[config.mk]
export PLATFORM = ihp-sg13g2
export DESIGN_NAME = mouse_packet_master
export DESIGN_NICKNAME = d
export VERILOG_FILES = /design/src/rtl/mouse_packet_master.sv
export SDC_FILE = /design/constraint.sdc
export NUM_CORES = 1
export LEC_CHECK = 0
export ABC_CLOCK_PERIOD_IN_PS = 1950
export BUFFER_PORTS_ARGS = -buffer_cell sg13g2_buf_1
export CORE_MARGIN = 17
export CORE_UTILIZATION = 30
export CTS_CLUSTER_SIZE = 7
export DETAILED_ROUTE_END_ITERATION = 7
export GPL_TIMING_DRIVEN = 0
export PLACE_DENSITY = 0.49
export SYNTH_ARGS = -nofsm -noshare
export SYNTH_HDL_FRONTEND = slang
export SYNTH_SLANG_ARGS = --single-unit
[constraint.sdc]
create_clock -name CLK -period 1.95 [get_ports CLK]
set_input_delay 0.39 -clock CLK [delete_from_list [all_inputs] [get_ports CLK]]
set_output_delay 0.39 -clock CLK [all_outputs]
set_load 0.1 [all_outputs]
[src/rtl/mouse_packet_master.sv]
// PS/2 mouse host controller: brings the mouse up and collects packets.
// Macro MOUSE_WHEEL_EN adds the wheel knock sequence and 4-byte packets.
// Ports:
//   CLK, RESET          clock and async active-high reset
//   SEND_BYTE, BYTE_TO_SEND, BYTE_SENT
//                       one-cycle transmit strobe, command byte, done strobe
//   READ_ENABLE, BYTE_READ, BYTE_ERROR_CODE, BYTE_READY
//                       receiver enable, received byte, error code, strobe
//   MOUSE_STATUS, MOUSE_DX, MOUSE_DY, MOUSE_DZ
//                       last complete packet
//   WHEEL_MODE          4-byte packets active
//   INIT_DONE           streaming active
//   INIT_FAIL           init abandoned
//   SEND_INTERRUPT      one-cycle new-packet pulse
module mouse_packet_master #(
  parameter int TIMEOUT_CYCLES = 5000000,
  parameter int MAX_RETRIES    = 3
) (
  input  logic       CLK,
  input  logic       RESET,
  output logic       SEND_BYTE,
  output logic [7:0] BYTE_TO_SEND,
  input  logic       BYTE_SENT,
  output logic       READ_ENABLE,
  input  logic [7:0] BYTE_READ,
  input  logic [1:0] BYTE_ERROR_CODE,
  input  logic       BYTE_READY,
  output logic [7:0] MOUSE_STATUS,
  output logic [7:0] MOUSE_DX,
  output logic [7:0] MOUSE_DY,
  output logic [7:0] MOUSE_DZ,
  output logic       WHEEL_MODE,
  output logic       INIT_DONE,
  output logic       INIT_FAIL,
  output logic       SEND_INTERRUPT
);

  localparam int TW = $clog2(TIMEOUT_CYCLES + 1);
  localparam int RW = $clog2(MAX_RETRIES + 1);
  localparam logic [TW-1:0] TMO_LAST = TW'(TIMEOUT_CYCLES - 1);
  localparam logic [RW-1:0] RET_LAST = RW'(MAX_RETRIES - 1);

  localparam logic [1:0] K_SEND = 2'd0;
  localparam logic [1:0] K_READ = 2'd1;
  localparam logic [1:0] K_RDID = 2'd2;
  localparam logic [1:0] K_DONE = 2'd3;

  typedef enum logic [2:0] {
    S_STEP,
    S_WSENT,
    S_READ,
    S_STREAM,
    S_FAIL
  } state_e;

  // Init program: {kind, byte}. Reads compare against byte.
  function automatic logic [9:0] step_of(input logic [4:0] i);
    logic [9:0] r;
    r = {K_DONE, 8'h00};
    case (i)
      5'd0:  r = {K_SEND, 8'hFF};
      5'd1:  r = {K_READ, 8'hFA};
      5'd2:  r = {K_READ, 8'hAA};
      5'd3:  r = {K_READ, 8'h00};
`ifdef MOUSE_WHEEL_EN
      5'd4:  r = {K_SEND, 8'hF3};
      5'd5:  r = {K_READ, 8'hFA};
      5'd6:  r = {K_SEND, 8'hC8};
      5'd7:  r = {K_READ, 8'hFA};
      5'd8:  r = {K_SEND, 8'hF3};
      5'd9:  r = {K_READ, 8'hFA};
      5'd10: r = {K_SEND, 8'h64};
      5'd11: r = {K_READ, 8'hFA};
      5'd12: r = {K_SEND, 8'hF3};
      5'd13: r = {K_READ, 8'hFA};
      5'd14: r = {K_SEND, 8'h50};
      5'd15: r = {K_READ, 8'hFA};
      5'd16: r = {K_SEND, 8'hF2};
      5'd17: r = {K_READ, 8'hFA};
      5'd18: r = {K_RDID, 8'h00};
      5'd19: r = {K_SEND, 8'hF4};
      5'd20: r = {K_READ, 8'hFA};
`else
      5'd4:  r = {K_SEND, 8'hF4};
      5'd5:  r = {K_READ, 8'hFA};
`endif
      default: r = {K_DONE, 8'h00};
    endcase
    return r;
  endfunction

  state_e        state_q;
  logic [4:0]    step_q;
  logic [TW-1:0] tmo_q;
  logic [RW-1:0] retry_q;
  logic [1:0]    idx_q;
  logic [7:0]    sh0_q, sh1_q, sh2_q;
  logic          send_q, read_en_q;
  logic [7:0]    tx_q;
  logic [7:0]    st_q, dx_q, dy_q, dz_q;
  logic          wheel_q, done_q, fail_q, irq_q;

  logic [9:0] cur;
  logic [1:0] cur_kind;
  logic [7:0] cur_val;
  logic       tmo_hit;
  logic       adv, abt, id_wheel;
  logic [1:0] last_idx;

  assign cur      = step_of(step_q);
  assign cur_kind = cur[9:8];
  assign cur_val  = cur[7:0];
  assign tmo_hit  = (tmo_q == TMO_LAST);
  assign last_idx = wheel_q ? 2'd3 : 2'd2;

  // Step outcome; a strobe wins over a coincident timeout.
  always_comb begin
    adv      = 1'b0;
    abt      = 1'b0;
    id_wheel = wheel_q;
    unique case (state_q)
      S_WSENT: begin
        if (BYTE_SENT) adv = 1'b1;
        else if (tmo_hit) abt = 1'b1;
      end
      S_READ: begin
        if (BYTE_READY) begin
          if (BYTE_ERROR_CODE != 2'b00) begin
            abt = 1'b1;
          end else if (cur_kind == K_RDID) begin
`ifdef MOUSE_WHEEL_EN
            if (BYTE_READ == 8'h03) begin
              adv      = 1'b1;
              id_wheel = 1'b1;
            end else if (BYTE_READ == 8'h00) begin
              adv      = 1'b1;
              id_wheel = 1'b0;
            end else begin
              abt = 1'b1;
            end
`else
            abt = 1'b1;
`endif
          end else if (BYTE_READ == cur_val) begin
            adv = 1'b1;
          end else begin
            abt = 1'b1;
          end
        end else if (tmo_hit) begin
          abt = 1'b1;
        end
      end
      default: ;
    endcase
  end

  always_ff @(posedge CLK or posedge RESET) begin
    if (RESET) begin
      state_q   <= S_STEP;
      step_q    <= '0;
      tmo_q     <= '0;
      retry_q   <= '0;
      idx_q     <= '0;
      sh0_q     <= '0;
      sh1_q     <= '0;
      sh2_q     <= '0;
      send_q    <= 1'b0;
      read_en_q <= 1'b0;
      tx_q      <= '0;
      st_q      <= '0;
      dx_q      <= '0;
      dy_q      <= '0;
      dz_q      <= '0;
      wheel_q   <= 1'b0;
      done_q    <= 1'b0;
      fail_q    <= 1'b0;
      irq_q     <= 1'b0;
    end else begin
      send_q <= 1'b0;
      irq_q  <= 1'b0;
      unique case (state_q)
        S_STEP: begin
          tmo_q <= '0;
          unique case (cur_kind)
            K_SEND: begin
              send_q    <= 1'b1;
              tx_q      <= cur_val;
              read_en_q <= 1'b0;
              state_q   <= S_WSENT;
            end
            K_DONE: begin
              done_q    <= 1'b1;
              read_en_q <= 1'b1;
              idx_q     <= '0;
              state_q   <= S_STREAM;
            end
            default: begin
              read_en_q <= 1'b1;
              state_q   <= S_READ;
            end
          endcase
        end
        S_WSENT, S_READ: begin
          if (adv) begin
            step_q  <= step_q + 5'd1;
            tmo_q   <= '0;
            wheel_q <= id_wheel;
            state_q <= S_STEP;
          end else if (abt) begin
            step_q    <= '0;
            tmo_q     <= '0;
            wheel_q   <= 1'b0;
            read_en_q <= 1'b0;
            if (retry_q == RET_LAST) begin
              fail_q  <= 1'b1;
              state_q <= S_FAIL;
            end else begin
              retry_q <= retry_q + 1'b1;
              state_q <= S_STEP;
            end
          end else begin
            tmo_q <= tmo_q + 1'b1;
          end
        end
        S_STREAM: begin
          if (BYTE_READY) begin
            tmo_q <= '0;
            if (BYTE_ERROR_CODE != 2'b00) begin
              idx_q <= '0;
            end else if (idx_q == 2'd0) begin
              // Byte 0 always has bit 3 set; anything else is resync noise.
              if (BYTE_READ[3]) begin
                sh0_q <= BYTE_READ;
                idx_q <= 2'd1;
              end
            end else if (idx_q == last_idx) begin
              st_q  <= sh0_q;
              dx_q  <= sh1_q;
              dy_q  <= wheel_q ? sh2_q : BYTE_READ;
              dz_q  <= wheel_q ? BYTE_READ : 8'h00;
              irq_q <= 1'b1;
              idx_q <= '0;
            end else begin
              if (idx_q == 2'd1) sh1_q <= BYTE_READ;
              else sh2_q <= BYTE_READ;
              idx_q <= idx_q + 2'd1;
            end
          end else if (idx_q != 2'd0) begin
            if (tmo_hit) idx_q <= '0;
            else tmo_q <= tmo_q + 1'b1;
          end
        end
        S_FAIL: begin
          read_en_q <= 1'b0;
        end
        default: state_q <= S_STEP;
      endcase
    end
  end

  assign SEND_BYTE      = send_q;
  assign BYTE_TO_SEND   = tx_q;
  assign READ_ENABLE    = read_en_q;
  assign MOUSE_STATUS   = st_q;
  assign MOUSE_DX       = dx_q;
  assign MOUSE_DY       = dy_q;
  assign MOUSE_DZ       = dz_q;
  assign WHEEL_MODE     = wheel_q;
  assign INIT_DONE      = done_q;
  assign INIT_FAIL      = fail_q;
  assign SEND_INTERRUPT = irq_q;

endmodule

==> impl_metrics.yaml, run 1 <==
detailed_routing:
  ant_nets: 0
  drc: 0
  wl_um: 12800
  vias: 2864
  routed_wire_length_per_instance_um: 26.2
  dr.first_iter.drc_count: 140
  dr.pass1.iters: 4
  viasPerCell: 5.84
clock_tree:
  clk_pin_slew_ps: 30
  root_buffer: "buf_8"
  cts_hold_buffers: 0
  clock_latency_ps: 290
  clock_path_buffers: 2
  cts_made_buffers: 17
  cts_resized: 0
  cts_tree: "built"
  postCtsSetupBuffers: 0
  cts_max_level: 4
  cts.sinks: 85
pwr:
  power_frac_seq_pct: 54.3
  p_switching_mw: 0.841
  p_clk_share_pct: 38.5
  p_comb_share_pct: 7.2
  p_total_mw: 4.68
  internal_power_mw: 3.84
  powerDensity_nw_per_um2: 526
  leakage_nw: 1010
  max-vdd-ir-drop_uv: 12800
  switching_share_pct: 18.0
timing:
  report.final.setup_viol: 0
  final_max_slew_viol_count: 0
  rsz0062_at_grt: "false"
  relSlewSlack_pct: 82.6
  worstMarginPinSlew_ps: 437
  min_period_over_period_pct: 86.2
  drv_fanout: 1
  finClkSkew_ps: 3.29
  hold_ws_ps: 277
  finalHoldViolations: 0
  fin_setup_tns_ps: 0
  fin_crit_ps: 1680
  timing.fmax_ghz: 0.595
critical_path:
  cp_common_cell: "or4_1"
  slowest_delay_ps: 250
  crit_chain: "buf_16 > buf_1 > or4_1 > o21ai_1 > nand4_1 > or4_1 > a21oi_2 > and3_1 > nand2b_1"
  cp_slowest_cell: "or4_1"
  r2r-end: "step_q[2]"
  path_max_fanout: 8
  arrival_ps: 1860
  rrSetupSlack_ps: 270
  cp.required_ps: 2120
  cp-endpoint: "step_q[2]"
  critical_path.endpoint_type: "register"
  rr_startpoint: "step_q[0]"
  critPathKind: "reg2reg"
  cp-start-kind: "register"
  rr_worst_depth: 9
  cp-startpoint: "step_q[0]"
floorplanning:
  row_count: 41
  start_util_pct: 30.6
  ios: 60
  die_area_sq_um: 36500
  dieWidth_um: 191
  die_h_um: 191
  design.core.area_sq_um: 24300
  tap_cells: 0
synthesis:
  synth_ff_type: "dfrbpq_1"
  postSynthCellCount: 371
  ys_ff_latch: 85
  syn_avg_cell_area_sq_um: 20.0
  netlist_area_sq_um: 7410
  yosys.area.top_type: "dfrbpq_1"
  synth-seq-area-share_pct: 56.2
  synth-warning-count: 1
  ys_types: 35
  ys_top_cells_by_area: "dfrbpq_1 (56%), mux2_1 (10%), nor2_1 (3.5%)"
  yosysTopAreaCellShare_pct: 56.2
grt:
  grt_pass1_wl_um: 20600
  grt-busiest-layer: "Metal2"
  grt_use_total_pct: 4.95
  grt_overflow: 0
  grt_max_degree: 17
  use_metal2_pct: 11.9
  gr-usage-metal4_pct: 0
  antenna_found_initial: 0
  metal3_usage_pct: 8.25
  grt_pass1_vias: 3122
job:
  maxCapViolations: 0
finish:
  final_area_sq_um: 8900
  nets: 495
  seq_area_sq_um: 4160
  drive_gt1_share_pct: 8.37
  syn_to_final_growth_pct: 20.1
  layout.cells.non_filler: 490
  multi_input_area_sq_um: 2850
  mostFrequentLayoutCells: "buf_1 (98), dfrbpq_1 (85), mux2_1 (41), nor2_1 (36), inv_1 (23)"
  num_antenna_cells: 0
  fillCellCount: 1523
  layout_commonest_cell: "buf_1"
place:
  dp_cells: 459
  post-dp-hpwl_um: 9790
  place_congestion: 0.482
  placed_cell_area_sq_um: 8050
  port_buffers: 50
min_path:
  hold_path.class: "reg2reg"
outcome:
  status: "complete, but fails checks"
  violations: "fanout limit"
[flip-flops by register name (all words and copies together), names as in the netlist, 2 cells and up]
signal,count
tmo_q,23
MOUSE_DX,8
MOUSE_DY,8
MOUSE_STATUS,8
sh0_q,8
sh1_q,8
BYTE_TO_SEND,5
step_q,5
state_q,3
idx_q,2
retry_q,2
[worst min path at each step]
stage / from / endpoint / slack, ps / cells after the start
final: INIT_FAIL / INIT_FAIL / 280 / 1
after global routing: INIT_FAIL / INIT_FAIL / 300 / 1
after CTS: INIT_FAIL / INIT_FAIL / 280 / 1
after detailed placement: sh0_q[3] / sh0_q[3] / 280 / 1
after global placement: sh0_q[3] / sh0_q[3] / 270 / 1
after floorplan: sh0_q[3] / sh0_q[3] / 260 / 1
[per-stage QoR]
| step | utilization (%) | worst slack, ps |
|---|---|---|
| 2_1_floorplan | - | 492 |
| 3_3_place_gp | 32.3 | 1.54 |
| 3_5_place_dp | 33.2 | -233 |
| 4_1_cts | 36.5 | 82.7 |
| 5_1_grt | 36.7 | 92.7 |
| 6_report | 36.7 | 268 |
[synth_stat cells (2+ instances only)]
cell and instances:
dfrbpq_1 85, mux2_1 41, nor2_1 36, nand2_1 19, buf_1 16, xor2_1 14
inv_1 13, o21ai_1 13, nand3_1 12, nand4_1 11, nor4_1 11, and2_1 10
a21oi_1 9, nor3_1 9, xnor2_1 9, nor2b_1 7, buf_8 6, nand2b_1 6
a21o_1 5, a22oi_1 5, nand3b_1 5, nor3_2 5, or2_1 5, or4_1 3
a21oi_2 2, and3_1 2, buf_2 2, mux2_2 2, nor2_2 2
[power by group through the flow]
stage | logic, mW | clock network, mW | registers (mW)
after global routing | 0.357 | 1.91 | 2.55
after CTS | 0.339 | 1.84 | 2.54
after detailed placement | 0.337 | 0 | 2.56
after global placement | 0.327 | 0 | 2.56
after floorplan | 0.146 | 0 | 2.68
final | 0.335 | 1.80 | 2.54
[kinds of logic after synthesis]
group | Yosys count | share of synthesized area (%)
xor+xnor | 23 | 4.50
mux | 43 | 10.6
flops | 85 | 56.2
buf+inv | 38 | 5.29
simple gates | 146 | 18.5
other cells | 1 | 0.0979
compound gates | 35 | 4.87
[worst max-delay path: cells and delay by family, from the launching register on]
family	cells	cell delay, ps
and+or+nand+nor	5	850
AOI/OAI and AO/OA	2	280
buffers and inverters	2	220
DFF	1	200
[routing by layer]
layer   wire length (um)  vias to the layer above  share of wire (%)
Metal1                 -                     1569                  -
Metal2              6760                     1271                 53
Metal3              6000                       24                 47
Metal4                87                        0               0.68
Metal5                 0                        -                  0
[final cells by class]
type                    instances  area share [%]
plain buffers                  25            3.61
clock inverters                11           0.673
repair buffers                 83            6.95
flip-flops and latches         85            46.8
tie cells                       9           0.734
multi-input cells             247            32.0
inverters                      13           0.815
clock buffers                  17            8.42
Note: power is estimated with default switching activity, not from simulation.
==> run 2: changes to the inputs <==
--- a/config.mk
+++ b/config.mk
@@ -13,6 +13,7 @@
 export DETAILED_ROUTE_END_ITERATION = 7
 export GPL_TIMING_DRIVEN = 0
 export PLACE_DENSITY = 0.49
+export REMOVE_ABC_BUFFERS = 1
 export SYNTH_ARGS = -nofsm -noshare
 export SYNTH_HDL_FRONTEND = slang
 export SYNTH_SLANG_ARGS = --single-unit
==> run 2 against run 1 <==
The flow still finishes with violations (fanout limit); routed wire length increased by 0.49%; global-route usage barely moved; via count increased by 0.77%; first-iteration DRC count up 38%; largest cell class unchanged.
==> impl_metrics.yaml, run 2 (synthesis gave the netlist of run 1 again) <==
critical_path:
  r2r-end: "MOUSE_DY[7]"
  rr_worst_depth: 9
  arrival_ps: 1910
  path_max_fanout: 8
  rr_startpoint: "state_q[0]"
  critPathKind: "reg2reg"
  rrSetupSlack_ps: 230
  critical_path.endpoint_type: "register"
  cp.required_ps: 2140
  cp-start-kind: "register"
place:
  post-dp-hpwl_um: 9800
  place_congestion: 0.489
  preCtsSetupSlack_ps: 37.7
  placed_cell_area_sq_um: 7780
  dp_cells: 441
  port_buffers: 50
floorplanning:
  dieWidth_um: 191
  start_util_pct: 30.6
  tap_cells: 0
  die_h_um: 191
  die_area_sq_um: 36500
  ios: 60
  design.core.area_sq_um: 24300
  row_count: 41
detailed_routing:
  ant_nets: 0
  dr.first_iter.drc_count: 193
  dr.pass1.iters: 4
  drc: 0
  vias: 2886
  viasPerCell: 6.13
  routed_wire_length_per_instance_um: 27.4
  wl_um: 12900
min_path:
  hold_end: "sh0_q[3]"
  min_path_cells: 1
  hold_path.class: "reg2reg"
  min_from: "sh0_q[3]"
pwr:
  max-vdd-ir-drop_uv: 4320
  powerDensity_nw_per_um2: 544
  p_total_mw: 4.69
  leakage_nw: 1030
finish:
  fin_util_pct: 35.5
  syn_to_final_growth_pct: 16.2
  layout_commonest_cell: "buf_1"
  final_area_sq_um: 8610
  drive_gt1_share_pct: 6.58
  nets: 476
  top_register: "tmo_q"
  layout.cells.non_filler: 471
  num_antenna_cells: 0
  mostFrequentLayoutCells: "buf_1 (88), dfrbpq_1 (85), mux2_1 (41), nor2_1 (36), inv_1 (24)"
  largest_reg_flops: 23
clock_tree:
  cts_tree: "built"
  clock_path_buffers: 2
  cts_resized: 0
  cts_made_buffers: 17
  root_buffer: "buf_8"
  clk_pin_slew_ps: 30
  cts_max_level: 4
  cts_hold_buffers: 0
  cts.sinks: 85
  clock_latency_ps: 310
timing:
  finalHoldViolations: 0
  finClkSkew_ps: 18.4
  drv_fanout: 1
  rsz0062_at_grt: "false"
  fin_setup_tns_ps: 0
  min_period_over_period_pct: 88.1
  fin_crit_ps: 1720
  hold_ws_ps: 283
  report.final.setup_viol: 0
  final_max_slew_viol_count: 0
  relSlewSlack_pct: 83.1
  fin_ws_ps: 231
  timing.fmax_ghz: 0.582
  worstMarginPinSlew_ps: 423
outcome:
  status: "complete, but fails checks"
  violations: "fanout limit"
grt:
  grt_pass1_vias: 3099
  grt_use_total_pct: 4.97
  antenna_found_initial: 0
  grt_overflow: 0
  grt_max_degree: 17
  grt_pass1_wl_um: 20800
job:
  maxCapViolations: 0
-- run 2: changes by cell type in the layout (fill, tap and decap cells not counted), sizes merged --
| cell | change |
|---|---|
| buf | -19 |
-- run 2: area by class of cell --
type                    count  area [sq um]
flip-flops and latches     85          4160
repair buffers             89           653
tie cells                   9          65.3
clock buffers              17           749
inverters                  13          70.8
clock inverters            11          59.9
fillers                  1522         15600
multi-input cells         247          2850
-- run 2: worst max path at each step --
stage                     startpoint               to  slack [ps]
final                     state_q[0]      MOUSE_DY[7]         230
after global routing      state_q[0]      MOUSE_DY[0]          90
after CTS                 state_q[0]      MOUSE_DY[0]         140
after detailed placement  BYTE_READY      MOUSE_DY[3]          40
after global placement         RESET  BYTE_TO_SEND[3]        -810
after floorplan                RESET  BYTE_TO_SEND[0]        -120
-- run 2: worst max-delay path, cell delays in order, from the launching register on --
cell and delay [ps]:
dfrbpq_1 190, buf_1 160, buf_1 180, nor2b_1 210
nand3_1 110, buf_4 110, nor3_2 60, buf_1 140
buf_1 240, mux2_1 210
-- run 2: routing by layer --
| metal | up-vias | global-route usage [%] | wire length (um) |
|---|---|---|---|
| Metal5 | - | 0 | 0 |
| Metal4 | 0 | 0 | 123 |
| Metal3 | 24 | 7.98 | 5890 |
| Metal2 | 1331 | 12.4 | 6900 |
| Metal1 | 1531 | - | - |
-- run 2: what timing repair did --
action,in CTS,in global routing
setup buffers,0,2
setup endpoints to repair,0,4
hold endpoints to repair,0,0
-- run 2: where the power goes --
| part | switching, mW | internal (mW) | total (mW) |
|---|---|---|---|
| logic | 0.240 | 0.0865 | 0.327 |
| clock network | 0.574 | 1.24 | 1.82 |
| registers | 0.0412 | 2.50 | 2.54 |
==> run 3: changes to the inputs <==
--- a/config.mk
+++ b/config.mk
@@ -7,6 +7,7 @@
 export LEC_CHECK = 0
 export ABC_CLOCK_PERIOD_IN_PS = 1950
 export BUFFER_PORTS_ARGS = -buffer_cell sg13g2_buf_1
+export CORE_ASPECT_RATIO = 1.5
 export CORE_MARGIN = 17
 export CORE_UTILIZATION = 30
 export CTS_CLUSTER_SIZE = 7
@@ -17,3 +18,4 @@
 export SYNTH_ARGS = -nofsm -noshare
 export SYNTH_HDL_FRONTEND = slang
 export SYNTH_SLANG_ARGS = --single-unit
+export TNS_END_PERCENT = 30
==> run 3 against run 2 <==
The flow still finishes with violations (fanout limit); die area rose by 0.60%; total power fell by 0.41%; core utilization rose by 0.056 points; first-iteration DRC count fell by 14%; non-clock buffer count fell by 3; sequential power barely moved; sequential share of layout area rose by 0.16 points; critical path type unchanged; critical endpoint is now tmo_q[6].
==> impl_metrics.yaml, run 3 (synthesis gave the netlist of run 1 again) <==
floorplanning:
  row_count: 50
  die_area_sq_um: 36800
  dieWidth_um: 162
  design.core.area_sq_um: 24100
  die_h_um: 227
  ios: 60
  start_util_pct: 30.7
  tap_cells: 0
min_path:
  hold_path.class: "reg2reg"
  min_path_cells: 1
detailed_routing:
  dr.first_iter.drc_count: 166
  routed_wire_length_per_instance_um: 27.4
  vias: 2845
  ant_nets: 0
  drc: 0
  wl_um: 12800
  viasPerCell: 6.08
  dr.pass1.iters: 6
finish:
  nets: 473
  layout.cells.non_filler: 468
  seq_area_sq_um: 4160
  top_register: "tmo_q"
  multi_input_area_sq_um: 2850
  fillCellCount: 1529
  layout_commonest_cell: "buf_1"
  syn_to_final_growth_pct: 15.8
  num_antenna_cells: 0
  mostFrequentLayoutCells: "buf_1 (86), dfrbpq_1 (85), mux2_1 (41), nor2_1 (36), inv_1 (24)"
  largest_reg_flops: 23
  drive_gt1_share_pct: 6.41
clock_tree:
  cts_made_buffers: 17
  cts_max_level: 4
  root_buffer: "buf_8"
  cts_hold_buffers: 0
  cts_resized: 0
  cts_tree: "built"
  clock_latency_ps: 290
  clk_pin_slew_ps: 30
  clock_path_buffers: 2
  cts.sinks: 85
  postCtsSetupBuffers: 0
critical_path:
  crit_family: "simple AND/OR/NAND/NOR gates"
  critPathKind: "reg2reg"
  cp_slowest_cell: "nor3_2"
  cp-start-kind: "register"
  path_max_fanout: 8
  path_depth: 8
  critical_path.endpoint_type: "register"
  critPathBufInv: 2
  slowest_delay_ps: 290
  crit_chain: "and4_1 > nand4_1 > nor3_2 > nor2_1 > nor3_2 > buf_1 > buf_1 > nor3_1"
  cp.required_ps: 2120
  arrival_ps: 1930
  rr_worst_depth: 8
place:
  place_congestion: 0.476
  port_buffers: 50
  dp_cells: 440
  post-dp-hpwl_um: 10000
grt:
  grt_overflow: 0
  grt_pass1_wl_um: 20300
  grt_use_total_pct: 4.91
  grt_pass1_vias: 3024
  grt_max_degree: 17
  antenna_found_initial: 0
pwr:
  max-vdd-ir-drop_uv: 5670
  p_total_mw: 4.67
  leakage_nw: 1020
  powerDensity_nw_per_um2: 544
timing:
  relSlewSlack_pct: 82.7
  final_max_slew_viol_count: 0
  min_period_over_period_pct: 90.3
  timing.fmax_ghz: 0.568
  finalHoldViolations: 0
  drv_fanout: 1
  report.final.setup_viol: 0
  finClkSkew_ps: 5.36
  fin_crit_ps: 1760
  worstMarginPinSlew_ps: 434
  rsz0062_at_grt: "false"
job:
  maxCapViolations: 0
outcome:
  violations: "fanout limit"
  status: "complete, but fails checks"
==> run 3: changes by cell type in the layout (fill, tap and decap cells not counted), sizes merged <==
cell and delta:
buf -3
==> run 3: report_power, final <==
part           internal (mW)  switching [mW]
Combinational         0.0856           0.239
Clock                   1.24           0.558
Sequential              2.50          0.0408
Total                   3.83           0.839
==> run 3: worst register-to-register path, delay by kind of cell, from the launching register on <==
kind / cells / stage delay [ps]
buffers and inverters: 2 / 410
DFF: 1 / 220
and+or+nand+nor: 6 / 1000
==> run 3: area by class of cell <==
cell class | count | share of cell area, %
multi-input combinational | 247 | 33.2
timing repair buffer | 86 | 7.27
clock inverter | 11 | 0.698
inverter | 13 | 0.825
clock buffer | 17 | 8.73
tie | 9 | 0.761
sequential | 85 | 48.5
==> run 3: per-stage QoR <==
stage               cell area, sq um  utilization (%)  hold WS, ps  worst slack (ps)  setup TNS, ps
finish                          8580             35.6          283               190              0
global route                    8580             35.6          305              1.55              0
CTS                             8580             35.6          284               137              0
detailed placement              7770             32.2          276             -29.9           -232
global placement                7510             31.1          273              -776         -74200
floorplan                       7150                -          263              -119         -10140
==> run 3: final timing paths <==
kind / startpoint / to / slack (ps)
hold reg to reg: sh0_q[3] / sh0_q[3] / 280
min in group asynchronous: RESET / tmo_q[4] / 470
hold / removal: sh0_q[3] / sh0_q[3] / 280
max in group asynchronous: RESET / sh1_q[7] / 850
setup / recovery: tmo_q[1] / tmo_q[6] / 190
setup reg to reg: tmo_q[1] / tmo_q[6] / 190
==> run 3: per-layer routing <==
layer,global-route usage (%),wire (um),vias to the layer above
Metal5,0,0,-
Metal3,7.11,5290,39
Metal2,13.2,7230,1285
Metal1,-,-,1521
Metal4,0,325,0
